`config.mk`:
```
export PLATFORM = asap7
export DESIGN_NAME = gcm_ghash_seq
export DESIGN_NICKNAME = d
export VERILOG_FILES = /design/src/rtl/gcm_ghash_seq.sv
export SDC_FILE = /design/constraint.sdc
export NUM_CORES = 1
export LEC_CHECK = 0
export BUFFER_PORTS_ARGS = -buffer_cell BUFx4_ASAP7_75t_R
export CAP_MARGIN = 20
export CELL_PAD_IN_SITES_DETAIL_PLACEMENT = 0
export CELL_PAD_IN_SITES_GLOBAL_PLACEMENT = 1
export CORE_UTILIZATION = 42
export CORNER = TC
export CTS_CLUSTER_SIZE = 25
export DETAILED_ROUTE_END_ITERATION = 8
export PLACE_DENSITY_LB_ADDON = 0.1
export SETUP_SLACK_MARGIN = 20.0
export SLEW_MARGIN = 10
export SYNTH_ARGS = -nofsm -noshare
export SYNTH_HDL_FRONTEND = slang
export SYNTH_SLANG_ARGS = --single-unit
export TNS_END_PERCENT = 20
```
`constraint.sdc`:
```
# times in ps, capacitances in fF
create_clock -name clk -period 860 [get_ports clk]
set_input_delay 258 -clock clk [delete_from_list [all_inputs] [get_ports clk]]
set_output_delay 258 -clock clk [all_outputs]
set_load 2 [all_outputs]
```
`src/rtl/gcm_ghash_seq.sv`:
```
// GCM GHASH input sequencer: pads AAD/CT blocks and appends the length block.
// Optional protocol checking enabled by defining GCM_SEQ_ERR_EN.
module gcm_ghash_seq #(
  parameter int LEN_W = 61
) (
  input  logic         clk,
  input  logic         rst,
  input  logic         start,
  input  logic         has_aad,
  input  logic         has_ct,
  input  logic         in_valid,
  output logic         in_ready,
  input  logic [127:0] in_data,
  input  logic [4:0]   in_bytes,
  input  logic         in_last,
  output logic         gh_valid,
  input  logic         gh_ready,
  output logic [127:0] gh_block,
  output logic         gh_is_len,
  output logic [63:0]  len_aad_bits,
  output logic [63:0]  len_ct_bits,
  output logic         busy,
  output logic         done,
  output logic         err
);

  typedef enum logic [2:0] {
    S_IDLE, S_AAD, S_CT, S_LEN, S_DONE
  } state_t;

  state_t             state_q, state_d;
  logic               has_ct_q, has_ct_d;
  logic [LEN_W-1:0]   cnt_aad_q, cnt_aad_d;
  logic [LEN_W-1:0]   cnt_ct_q, cnt_ct_d;
  logic               vld_q, vld_d;
  logic [127:0]       blk_q, blk_d;
  logic               is_len_q, is_len_d;
  logic               done_q, done_d;
  logic               err_q, err_d;

  logic [4:0]         nb;
  logic               bad;
  logic [127:0]       padded;
  logic               out_free;
  logic               acc;

  always_comb begin
    nb  = in_bytes;
    bad = 1'b0;
`ifdef GCM_SEQ_ERR_EN
    bad = (in_bytes == 5'd0) || (in_bytes > 5'd16) ||
          ((in_bytes < 5'd16) && !in_last);
`else
    if ((in_bytes == 5'd0) || (in_bytes > 5'd16))
      nb = 5'd16;
`endif
    padded = '0;
    for (int i = 0; i < 16; i++)
      if (5'(i) < nb)
        padded[127-8*i -: 8] = in_data[127-8*i -: 8];
  end

  assign out_free = !vld_q || gh_ready;
  assign in_ready = ((state_q == S_AAD) || (state_q == S_CT)) &&
                    out_free && !err_q;
  assign acc      = in_valid && in_ready;

  assign len_aad_bits = 64'({cnt_aad_q, 3'b000});
  assign len_ct_bits  = 64'({cnt_ct_q, 3'b000});

  assign gh_valid  = vld_q;
  assign gh_block  = blk_q;
  assign gh_is_len = is_len_q;
  assign busy      = (state_q == S_AAD) || (state_q == S_CT) ||
                     (state_q == S_LEN);
  assign done      = done_q;
  assign err       = err_q;

  always_comb begin
    state_d   = state_q;
    has_ct_d  = has_ct_q;
    cnt_aad_d = cnt_aad_q;
    cnt_ct_d  = cnt_ct_q;
    vld_d     = vld_q;
    blk_d     = blk_q;
    is_len_d  = is_len_q;
    done_d    = 1'b0;
    err_d     = err_q;

    if (vld_q && gh_ready) begin
      vld_d    = 1'b0;
      is_len_d = 1'b0;
    end

    unique case (state_q)
      S_AAD, S_CT: begin
        if (acc) begin
          if (bad) begin
            err_d = 1'b1;
          end else begin
            vld_d    = 1'b1;
            blk_d    = padded;
            is_len_d = 1'b0;
            if (state_q == S_AAD)
              cnt_aad_d = cnt_aad_q + LEN_W'(nb);
            else
              cnt_ct_d = cnt_ct_q + LEN_W'(nb);
            if (in_last)
              state_d = (state_q == S_AAD && has_ct_q) ? S_CT : S_LEN;
          end
        end
      end
      S_LEN: begin
        // Length block goes out only after the last data block has left.
        if (vld_q && is_len_q) begin
          if (gh_ready) begin
            state_d = S_DONE;
            done_d  = 1'b1;
          end
        end else if (out_free) begin
          vld_d    = 1'b1;
          blk_d    = {len_aad_bits, len_ct_bits};
          is_len_d = 1'b1;
        end
      end
      default: ;
    endcase

    if (start) begin
      cnt_aad_d = '0;
      cnt_ct_d  = '0;
      vld_d     = 1'b0;
      is_len_d  = 1'b0;
      done_d    = 1'b0;
      err_d     = 1'b0;
      has_ct_d  = has_ct;
      state_d   = has_aad ? S_AAD : (has_ct ? S_CT : S_LEN);
    end
  end

  always_ff @(posedge clk) begin
    if (rst) begin
      state_q   <= S_IDLE;
      has_ct_q  <= 1'b0;
      cnt_aad_q <= '0;
      cnt_ct_q  <= '0;
      vld_q     <= 1'b0;
      blk_q     <= '0;
      is_len_q  <= 1'b0;
      done_q    <= 1'b0;
      err_q     <= 1'b0;
    end else begin
      state_q   <= state_d;
      has_ct_q  <= has_ct_d;
      cnt_aad_q <= cnt_aad_d;
      cnt_ct_q  <= cnt_ct_d;
      vld_q     <= vld_d;
      blk_q     <= blk_d;
      is_len_q  <= is_len_d;
      done_q    <= done_d;
      err_q     <= err_d;
    end
  end

endmodule

```
After elaboration in Yosys (flattened, before gate mapping)
Cells that the tools add are included.
{"block": "totals", "reg_bits": 257, "latch_bits": 0, "mem_bits_rw": 0, "rom_bits": 0, "input_bits": 141, "mem_count": 0}
{"block": "classes", "addsub": 2, "multipliers": 0, "div_mod_pow": 0, "magnitude_cmp": 17, "eq_ne": 10, "shifts": 0, "n_mux": 41, "bitwise": 3, "reduce_logical": 20}
{"op": "128-bit two-way mux", "count": 3}
{"op": "128-bit one-hot mux with 2 select lines", "count": 1}
{"op": "8-bit two-way mux", "count": 16}
{"op": "61-bit by 5-bit adder with 61-bit output", "count": 2}
{"op": "4-bit by 5-bit less-than comparator with 1-bit output (first input constant)", "count": 8}
{"op": "3-bit by 5-bit less-than comparator with 1-bit output (first input constant)", "count": 4}
{"op": "3-bit two-way mux", "count": 5}
{"op": "1-bit two-way mux", "count": 11}
{"op": "1-bit by 5-bit less-than comparator with 1-bit output (first input constant)", "count": 2}
{"op": "2-bit by 5-bit less-than comparator with 1-bit output (first input constant)", "count": 2}
{"op": "3-bit inequality test (second input constant)", "count": 3}
{"op": "3-bit by 2-bit equality test with 1-bit output (second input constant)", "count": 2}
{"op": "2-bit inequality test (second input constant)", "count": 3}
{"op": "3-bit one-hot mux with 2 select lines", "count": 1}
{"op": "3-bit AND reduction", "count": 2}
{"op": "5-bit > comparator (second input constant)", "count": 1}
{"op": "1-bit logical AND", "count": 5}
{"op": "5-bit zero test", "count": 1}
{"op": "5-bit two-way mux", "count": 1}
{"op": "5-bit AND reduction", "count": 1}
{"op": "1-bit logical OR", "count": 4}
{"op": "1-bit one-hot mux with 2 select lines", "count": 2}
{"op": "4-bit AND reduction", "count": 1}
{"op": "2-bit OR reduction", "count": 2}
{"op": "8 further kinds", "count": 10}

Logic depth before layout (Yosys ltp)
Gate-level depths: netlist of the first run.
{"block": "logic_depth", "word_depth": 7, "ltp_mapped": 15}

Worst setup path after synthesis of the first run
No wires, ideal clock.
{"block": "synth_timing", "kind": "input -> register", "start": "input in_bytes[4]", "end": "register cnt_aad_q[48]", "setup_time_ps": 17.2, "t_arrival_ps": 697.2, "t_required_ps": 842.8, "setup_slack_ps": 145.6, "path_stages": 14, "path_cell_list": "INVx1 -> BUFx2 -> BUFx2 -> NAND2x1 -> OR2x2 -> FAx1 -> NOR2x1 -> AOI211x1 -> AOI211x1 -> OR4x1 -> BUFx2 -> OR4x1 -> XNOR2x2 -> AND2x2"}
{"block": "synth_via", "elab_chain_cells": 4, "word_cells_on_any_way": 5}
{"element": "start: declaration", "line_no": "14", "rtl": "input logic [4:0] in_bytes,"}
{"element": "5-bit > comparator or 5-bit zero test (tied branches)", "line_no": "54", "rtl": "if ((in_bytes == 5'd0) || (in_bytes > 5'd16))"}
{"element": "1-bit logical OR", "line_no": "54"}
{"element": "5-bit two-way mux *", "line_no": "54"}
{"element": "61-bit by 5-bit adder with 61-bit output *", "line_no": "105", "rtl": "cnt_aad_d = cnt_aad_q + LEN_W'(nb);"}
{"element": "end signal: assignment", "line_no": "155", "rtl": "cnt_aad_q <= cnt_aad_d;"}
{"element": "end: declaration", "line_no": "33", "rtl": "logic [LEN_W-1:0] cnt_aad_q, cnt_aad_d;"}
Every way passes the cells marked *; elsewhere a longest branch is shown, timed or not.
A chain may end at the register's enable or synchronous reset.

Worst setup path in the final report of the first run
{"block": "layout_timing", "start": "input in_bytes[4]", "end": "register cnt_aad_q[52]"}
The elaborated chain is that of the path after synthesis.

==> results of run 1 <==
power by group through the flow:
stage          Sequential, mW  Combinational [mW]  Clock (mW)
2_1_floorplan           0.420               0.132           0
3_3_place_gp            0.421               0.206           0
3_5_place_dp            0.421               0.206           0
4_1_cts                 0.410               0.207       0.265
5_1_grt                 0.410               0.216       0.275
6_report                0.409               0.206       0.262
layout by cell type, fill, tap and decap left out, drive strengths merged, types with 36 or more instances in the layout:
cell type	netlist	layout
OAI21	40	40
AO221	115	115
BUF	118	427
DFFHQN	257	257
XNOR2	86	86
OR3	93	93
AND3	49	49
AND2	107	107
OR5	38	38
INV	267	269
OR4	100	100
OR2	36	36
OA211	129	129
registers in the layout, indices dropped and copies added, names as in the netlist:
signal and count:
state_q 3, has_ct_q 1, gh_valid 1, cnt_ct_q 61
gh_is_len 1, done 1, gh_block 128, cnt_aad_q 61
cells by family (layout without fill, tap and decap cells):
kind of cell | count (synthesis) | after routing | share of synthesized area [%]
simple gates | 460 | 460 | 21.6
compound gates | 367 | 367 | 23.3
xor+xnor | 87 | 87 | 7.00
buf+inv | 385 | 696 | 10.3
other cells | 1 | 7 | 0.0219
fa+ha+maj | 2 | 2 | 0.204
flops | 257 | 257 | 37.5
routing by layer:
layer  GRT usage (%)  vias up  wire length (um)  share of wire, %
M7                 0        -                 0                 0
M6                 0        0                 0                 0
M5              3.55        0               300               5.1
M4              4.37      278               639                11
M3              24.2     1128              2760                47
M2              26.5     8874              2180                37
M1                 -     6126                 -                 -
worst register-to-register path, delay by kind of cell (launching register included):
family / cells / stage delay [ps]
compound gates: 3 / 184
flops: 1 / 81
simple gates: 2 / 79
buf+inv: 1 / 64
xor+xnor: 1 / 52
final cells by class:
cell class	count	area share [%]
Clock buffer	23	2.28
Clock inverter	2	0.0601
Inverter	267	4.83
Multi-Input combinational cell	916	42.9
Sequential cell	257	30.9
Tap cell	160	1.92
Tie cell	7	0.126
Timing Repair Buffer	404	17.0
worst max path at each step:
stage	endpoint	slack, ps	cells after the start
after global placement	cnt_ct_q[60]$_SDFFE_PP0P_	101	12
final	cnt_aad_q[52]$_SDFFE_PP0P_	180	12
after detailed placement	cnt_aad_q[60]$_SDFFE_PP0P_	92	12
after CTS	cnt_aad_q[52]$_SDFFE_PP0P_	185	12
after floorplan	cnt_aad_q[48]$_SDFFE_PP0P_	146	14
after global routing	cnt_aad_q[52]$_SDFFE_PP0P_	167	12
through the flow:
stage	setup slack, ps	cells	utilization (%)	cell area (sq um)	hold slack (ps)
floorplan	146	1565	-	200	54.5
global placement	101	2011	50.4	237	58.0
detailed placement	92.4	2011	50.4	237	57.8
CTS	185	2036	51.6	243	58.6
global route	167	2036	51.6	243	60.8
finish	180	2036	51.6	243	58.3
==> results_dict.tcl, run 1 <==
set metrics [dict create \
    path_delay_family "simple AND/OR/NAND/NOR gates" \
    max_clock_freq_mhz 1470 \
    io_pins 403 \
    clk_root_buffer_cell "BUFx8_ASAP7_75t_R" \
    slew_viol_final 0 \
    yosys_most_used_dff "DFFHQNx1_ASAP7_75t_R" \
    timing.hold.worst.start "gh_block[127]$_SDFFE_PP0P_" \
    worstPathBufferInverterCount 2 \
    chipHeight_um 23.8 \
    ys_warn_count 1 \
    critical_path_required_ps 930 \
    final.fill_count 2488 \
    drc 0 \
    groute.usage.overall_pct 12.0 \
    floorplan.initialDensity_pct 42.5 \
    tritoncts "built" \
    multi_input_comb_area_sq_um 104 \
    avgSynthCellArea_sq_um 0.128 \
    slew_headroom_pct 30.9 \
    worst-r2r-setup-slack_ps 381 \
    path_cells "BUFx4, INVx1, NAND2x1, OR2x2, FAx1, NOR2x1, AOI211x1, AOI211x1, OR4x1, OR5x1, XNOR2x2, AND2x2" \
    vdd_ir_drop_max_mv 2.54 \
    hold_viol_final 0 \
    post_synth_most_frequent_cells "INVx1_ASAP7_75t_R (265), DFFHQNx1_ASAP7_75t_R (257), OA211x2_ASAP7_75t_R (129), AO221x1_ASAP7_75t_R (115), BUFx2_ASAP7_75t_R (110)" \
    drt.antenna.violating_nets 0 \
    p_switching_mw 0.234 \
    worstHoldPathCells 1 \
    internal_power_mw 0.643 \
    pwr-share-clk_pct 29.8 \
    crit_path_end_kind "flip-flop" \
    sequential_cell_area_sq_um 74.9 \
    grt_setup_unrepaired "no" \
    synth_top_area_share_pct 37.5 \
    power.total_mw 0.877 \
    dr_total_vias 16406 \
    numCtsBuffers 16 \
    overflow 0 \
    netlist_instances 1559 \
    whs_endpoint "gh_block[127]$_SDFFE_PP0P_" \
    worst-path-max-fanout 14 \
    fp-row-count 80 \
    htree_levels 1 \
    grt_first_pass_wirelength_um 8640 \
    drtIter0Drc 446 \
    setup.worst_path.start "in_bytes[4]" \
    regToRegEndpoint "gh_block[95]$_SDFFE_PP0P_" \
    buffer_ports.inserted 395 \
    dieArea_sq_um 567 \
    worst_hold_path_type "reg2reg" \
    drive_gt1_share_pct 43.8 \
    number_of_global_route_vias_before_repair 14905 \
    width_of_the_die_um 23.8 \
    layout.nets 2012 \
    timing.critical_path.slowest_cell_delay_ps 81 \
    max_cap_viol_count 0 \
    rr_startpoint "state_q[0]$_SDFFE_PP0P_" \
    p_per_area_mw_per_mm2 3610 \
    synth.most_common_cell "INVx1_ASAP7_75t_R" \
    period_needed_ps 680 \
    layout-area-overhead-vs-synth_pct 21.5 \
    crit_path_top_delay_cell "OR4x1_ASAP7_75t_R" \
    final.period_utilization_pct 79.1 \
    netlist_area_sq_um 200 \
    final.setup.tns_ps 0 \
    sequentialPowerShare_pct 46.7 \
    p_leak_nw 245 \
    setup.worst_path.class "in2reg" \
    wirelength_um 5880 \
    synth.yosys.seq_area_share_pct 37.5 \
    core-area_sq_um 470 \
    drt-vias-per-instance 8.06 \
    dp_hpwl_um 4340 \
    grt_start_max_net_pins 121 \
    synth_cell_type_count 37 \
    antenna_cells 0 \
    power_frac_comb_pct 23.5 \
    critical_path.most_common_cell "AOI211x1_ASAP7_75t_R" \
    synth-seq-cells 257 \
    cts.path.max_buffers 3 \
    route.detailed.wl_per_inst_um 2.89 \
    clock_skew_ps 10.0 \
    skew_pair_late_insertion_delay_ps 88 \
    cts.repair_timing.setup_buffer_count 0 \
    cp-start-kind "input port" \
    synth_area_leader_cell "DFFHQNx1_ASAP7_75t_R" \
    status "finished clean" \
    post_cts_resized 0 \
    max_slew.worst_pin.slew_ps 221 \
    cp.arrival_ps 750 \
    drt_first_pass_iters 4 \
    asyncSetResetFlopFracSynth_pct 0 \
    clock_transition_at_path_regs_ps 17 \
    globalplace.congestion 0.585 \
    postCtsHoldBufs 0 \
    post_synth_main_area_contributors "DFFHQNx1_ASAP7_75t_R (38%), AO221x1_ASAP7_75t_R (8.4%), OA211x2_ASAP7_75t_R (7.5%)" \
    ff2ff_path_depth 7 \
    switching_share_pct 26.7 \
    cts_num_sinks 257 \
    setup-violations-final 0 \
]
No activity file was read; power rests on OpenSTA's default activity.
==> run 2: changes to the inputs <==
Settings changed: CORE_UTILIZATION 42 to 38.
Clock period 860 ps to 610 ps, I/O delays scaled along.
==> results_dict.tcl, run 2 (synthesized netlist as in run 1, its figures left out) <==
set metrics [dict create \
    crit_path_end_kind "flip-flop" \
    max_clock_freq_mhz 1930 \
    postCtsHoldBufs 0 \
    cts.path.max_buffers 3 \
    final.period_utilization_pct 84.8 \
    layout.nets 2030 \
    grt_start_max_net_pins 121 \
    layout-area-overhead-vs-synth_pct 23.3 \
    io_pins 403 \
    drive_gt1_share_pct 44.5 \
    clk_root_buffer_cell "BUFx8_ASAP7_75t_R" \
    crit_path_top_delay_cell "OR5x1_ASAP7_75t_R" \
    final.fill_count 2759 \
    drt-vias-per-instance 7.98 \
    final_cell_mix "BUFx4_ASAP7_75t_R (395), INVx1_ASAP7_75t_R (264), DFFHQNx1_ASAP7_75t_R (257)" \
    worst-path-max-fanout 12 \
    skew_pair_late_insertion_delay_ps 87 \
    fp-row-count 84 \
    internal_power_mw 0.937 \
    hold_viol_final 0 \
    layout.cells.most_common "BUFx4_ASAP7_75t_R" \
    timing.critical_path.slowest_cell_delay_ps 52 \
    cp-start-kind "input port" \
    chipHeight_um 24.9 \
    period_needed_ps 517 \
    grt_setup_unrepaired "no" \
    clock_skew_ps 9.04 \
    tritoncts "built" \
    path_cells "BUFx4, INVx1, NAND2x2, OR2x2, FAx1, NOR2x1, AO211x2, OA31x2, OR4x1, BUFx6f, OR5x1, XNOR2x2, AND2x2" \
    final.setup.tns_ps 0 \
    dp_hpwl_um 4390 \
    path_delay_family "simple AND/OR/NAND/NOR gates" \
    globalplace.congestion 0.583 \
    worstPathBufferInverterCount 3 \
    drc 0 \
    power.total_mw 1.27 \
    postLayoutCoreUtil_pct 47.4 \
    final_critical_path_setup_slack_ps 92.9 \
    power_frac_comb_pct 23.2 \
    pwr-share-clk_pct 31.4 \
    worst_hold_path_type "reg2reg" \
    dieArea_sq_um 621 \
    antenna_cells 0 \
    p_per_area_mw_per_mm2 5150 \
    setup.worst_path.class "in2reg" \
    cp.arrival_ps 586 \
    number_of_global_route_vias_before_repair 14997 \
    preCtsSetupSlack_ps 5.44 \
    slew_headroom_pct 33.2 \
    dr_total_vias 16475 \
    drt_first_pass_iters 4 \
    clock_transition_at_path_regs_ps 16 \
    setup-violations-final 0 \
    wirelength_um 5930 \
    largest_register_ff_count 128 \
    vdd_ir_drop_max_mv 2.11 \
    overflow 0 \
    core-area_sq_um 519 \
    post_cts_resized 0 \
    cts.repair_timing.setup_buffer_count 0 \
    slew_viol_final 0 \
    groute.usage.overall_pct 11.0 \
    floorplan.initialDensity_pct 38.5 \
    htree_levels 1 \
    p_switching_mw 0.332 \
    max_slew.worst_pin.slew_ps 214 \
    status "finished clean" \
    route.detailed.wl_per_inst_um 2.87 \
    p_leak_nw 251 \
    numCtsBuffers 16 \
    cts_num_sinks 257 \
    max_cap_viol_count 0 \
    switching_share_pct 26.1 \
    width_of_the_die_um 24.9 \
    drt.antenna.violating_nets 0 \
    critical_path_required_ps 679 \
    sequentialPowerShare_pct 45.5 \
    buffer_ports.inserted 395 \
    drtIter0Drc 445 \
    grt_first_pass_wirelength_um 8660 \
]
-- run 2: cell types whose count changed in the layout (fill, tap and decap cells not counted) --
cell / delta
BUFx3_ASAP7_75t_R: +12
INVx3_ASAP7_75t_R: -1
BUFx2_ASAP7_75t_R: -1
NAND2x1_ASAP7_75t_R: -1
BUFx24_ASAP7_75t_R: +3
BUFx6f_ASAP7_75t_R: +3
BUFx10_ASAP7_75t_R: +2
BUFx4f_ASAP7_75t_R: +2
NAND2x2_ASAP7_75t_R: +1
-- run 2: area by class of cell --
type	instances	area [sq um]	share of cell area [%]
Clock buffer	26	6.34	2.57
Clock inverter	1	0.0729	0.0296
Inverter	267	11.7	4.76
Multi-Input combinational cell	916	104	42.3
Sequential cell	257	74.9	30.4
Tap cell	168	4.90	1.99
Tie cell	7	0.306	0.124
Timing Repair Buffer	422	43.8	17.8
-- run 2: per-layer routing --
metal	routed length [um]	share of wire, %	global-route usage [%]	vias to the layer above
M7	11	0.19	0.189	-
M6	0	0	0	4
M5	327	5.5	3.43	4
M4	530	8.9	4.01	297
M3	2930	49	23.2	1012
M2	2130	36	22.7	8993
M1	-	-	-	6165
-- run 2: final timing paths --
| check | startpoint | endpoint | slack, ps | cells after the start |
|---|---|---|---|---|
| hold / removal | cnt_ct_q[9]$_SDFFE_PP0P_ | cnt_ct_q[9]$_SDFFE_PP0P_ | 57 | 1 |
| setup / recovery | in_bytes[4] | cnt_aad_q[60]$_SDFFE_PP0P_ | 93 | 13 |
| setup reg to reg | state_q[0]$_SDFFE_PP0P_ | gh_block[77]$_SDFFE_PP0P_ | 164 | 7 |
| hold reg to reg | cnt_ct_q[9]$_SDFFE_PP0P_ | cnt_ct_q[9]$_SDFFE_PP0P_ | 57 | 1 |
-- run 2: power groups by stage --
stage,clock network [mW],logic (mW),registers [mW]
2_1_floorplan,0,0.186,0.592
3_3_place_gp,0,0.294,0.594
3_5_place_dp,0,0.294,0.594
4_1_cts,0.403,0.296,0.578
5_1_grt,0.417,0.308,0.577
6_report,0.398,0.294,0.577
-- run 2: stage by stage --
stage	hold slack, ps	area [sq um]	instances
after global routing	60.0	246	2064
final	57.5	246	2064
after global placement	57.9	239	2036
after floorplan	54.5	200	1565
after detailed placement	58.2	239	2036
after CTS	58.4	246	2063
-- run 2: worst reg2reg max path, stage delays in order (launching register included) --
cell and delay (ps):
DFFHQNx1_ASAP7_75t_R 81, XOR2x2_ASAP7_75t_R 51, AND3x1_ASAP7_75t_R 49, OR2x2_ASAP7_75t_R 31, AO21x1_ASAP7_75t_R 24, OA21x2_ASAP7_75t_R 60, BUFx10_ASAP7_75t_R 51, OA211x2_ASAP7_75t_R 86
==> run 3: changes to the inputs <==
Settings changed: CORE_UTILIZATION 38 to 42.
Clock period 610 ps to 537 ps, I/O delays scaled along.
==> results_dict.tcl, run 3 (synthesized netlist as in run 1, its figures left out) <==
set metrics [dict create \
    crit_path_end_kind "flip-flop" \
    path_delay_family "simple AND/OR/NAND/NOR gates" \
    setup-violations-final 0 \
    final.setup.tns_ps 0 \
    antenna_cells 0 \
    grt_first_pass_wirelength_um 8550 \
    critical_path_required_ps 604 \
    period_needed_ps 484 \
    m4_wirelength_from_detailed_routing_um 518 \
    p_leak_nw 254 \
    cp-start-kind "input port" \
    drt.antenna.violating_nets 0 \
    postCtsHoldBufs 0 \
    dp_hpwl_um 4310 \
    layout.cells.most_common "BUFx4_ASAP7_75t_R" \
    worst-path-max-fanout 8 \
    clock_skew_ps 8.62 \
    core-area_sq_um 470 \
    detailed_routing_wirelength_on_m2_um 2100 \
    globalplace.congestion 0.581 \
    placed_instances 2045 \
    worstPathBufferInverterCount 3 \
    numCtsBuffers 16 \
    cts.path.max_buffers 3 \
    globalRoutem3Util_pct 24.7 \
    drc 0 \
    buffer_ports.inserted 395 \
    route.detailed.wl_per_inst_um 2.79 \
    grt_setup_unrepaired "no" \
    multi_input_comb_area_sq_um 104 \
    post-route-cell-area_sq_um 247 \
    final.period_utilization_pct 90.2 \
    vdd_ir_drop_max_mv 5.59 \
    crit_path_top_delay_cell "OR4x1_ASAP7_75t_R" \
    clock_transition_at_path_regs_ps 16 \
    p_per_area_mw_per_mm2 5800 \
    layout-area-overhead-vs-synth_pct 23.9 \
    hold_viol_final 0 \
    placed_cell_area_sq_um 241 \
    global_route.peak_usage_layer "M2" \
    io_pins 403 \
    use_m2_pct 25.1 \
    status "finished clean" \
    slew_viol_final 0 \
    max_slew.worst_pin.slew_ps 190 \
    max_clock_freq_mhz 2060 \
    overflow 0 \
    slew_headroom_pct 40.6 \
    critical_path.most_common_cell "AOI211x1_ASAP7_75t_R" \
    cts_num_sinks 257 \
    width_of_the_die_um 23.8 \
    timing.critical_path.slowest_cell_delay_ps 67 \
    final.fill_count 2523 \
    clk_root_buffer_cell "BUFx8_ASAP7_75t_R" \
    tritoncts "built" \
    grt_start_max_net_pins 118 \
    routed-wl-m3_um 2850 \
    groute.usage.overall_pct 11.7 \
    dr_total_vias 16560 \
    cp.arrival_ps 551 \
    drtIter0Drc 360 \
    worst_hold_path_type "reg2reg" \
    chipHeight_um 23.8 \
    max_cap_viol_count 0 \
    skew_pair_late_insertion_delay_ps 87 \
    fp-row-count 80 \
    drt_first_pass_iters 4 \
    floorplan.initialDensity_pct 42.5 \
    use_m4_pct 3.86 \
    cts.repair_timing.setup_buffer_count 0 \
    dieArea_sq_um 567 \
    post_cts_resized 0 \
    wirelength_um 5790 \
    sequential_cell_area_sq_um 74.9 \
    htree_levels 1 \
    largest_register_ff_count 128 \
    layout.nets 2047 \
    final-instance-count-excl-fill 2073 \
    final_cell_mix "BUFx4_ASAP7_75t_R (395), INVx1_ASAP7_75t_R (263), DFFHQNx1_ASAP7_75t_R (257)" \
    setup.worst_path.class "in2reg" \
    path_cells "BUFx4, INVx11, NAND2x2, OR2x2, FAx1, NOR2x1, AOI211x1, AOI211x1, OR4x1, BUFx3, OR3x1, XNOR2x2, AND2x2" \
    drive_gt1_share_pct 45.0 \
    number_of_global_route_vias_before_repair 15072 \
    drt-vias-per-instance 7.99 \
]
## run 3: cell types whose count changed in the layout (fill, tap and decap cells not counted)
| cell | before | now |
|---|---|---|
| BUFx10_ASAP7_75t_R | 2 | 3 |
| BUFx2_ASAP7_75t_R | 3 | 4 |
| BUFx24_ASAP7_75t_R | 3 | 2 |
| BUFx3_ASAP7_75t_R | 18 | 35 |
| BUFx4f_ASAP7_75t_R | 4 | 3 |
| INVx1_ASAP7_75t_R | 264 | 263 |
| INVx11_ASAP7_75t_R | 0 | 1 |
## run 3: layout make-up
| class | count | area share, % |
|---|---|---|
| multi-input cells | 916 | 42.1 |
| flip-flops and latches | 257 | 30.3 |
| repair buffers | 439 | 18.2 |
| inverters | 267 | 4.80 |
| clock buffers | 26 | 2.55 |
| well taps | 160 | 1.89 |
| tie cells | 7 | 0.124 |
| clock inverters | 1 | 0.0295 |
## run 3: metal layers
layer	vias up	share of wire, %
M6	0	0
M2	9064	36
M5	0	5.5
M1	6199	-
M3	1017	49
M7	-	0
M4	280	8.9
## run 3: worst paths after layout
kind | from | endpoint | slack, ps | depth (start not counted)
setup reg to reg | state_q[0]$_SDFFE_PP0P_ | gh_block[56]$_SDFFE_PP0P_ | 92 | 8
hold / removal | cnt_ct_q[9]$_SDFFE_PP0P_ | cnt_ct_q[9]$_SDFFE_PP0P_ | 57 | 1
setup / recovery | in_bytes[4] | cnt_aad_q[28]$_SDFFE_PP0P_ | 53 | 13
hold reg to reg | cnt_ct_q[9]$_SDFFE_PP0P_ | cnt_ct_q[9]$_SDFFE_PP0P_ | 57 | 1
## run 3: power breakdown
part | leakage [nW] | total [mW] | switching, mW | internal [mW]
Clock | 9.66 | 0.446 | 0.204 | 0.242
Sequential | 57.0 | 0.655 | 0.0148 | 0.640
Combinational | 187 | 0.334 | 0.154 | 0.180
## run 3: worst register-to-register path: stages (launching register included)
cell,delay (ps)
DFFHQNx1_ASAP7_75t_R,80
XOR2x2_ASAP7_75t_R,50
AND3x1_ASAP7_75t_R,48
OR2x2_ASAP7_75t_R,31
AO21x1_ASAP7_75t_R,24
OAI21x1_ASAP7_75t_R,17
BUFx10_ASAP7_75t_R,37
AO221x1_ASAP7_75t_R,115
OA211x2_ASAP7_75t_R,36
## run 3: through the flow
step	utilization [%]	setup WS [ps]	hold WS [ps]	power (mW)
finish	52.6	52.7	56.7	1.44
global placement	51.2	-26.9	56.5	1.01
floorplan	-	-15.7	54.5	0.884
detailed placement	51.2	-32.4	57.2	1.01
global route	52.6	42.5	58.1	1.47
CTS	52.5	56.4	57.2	1.44
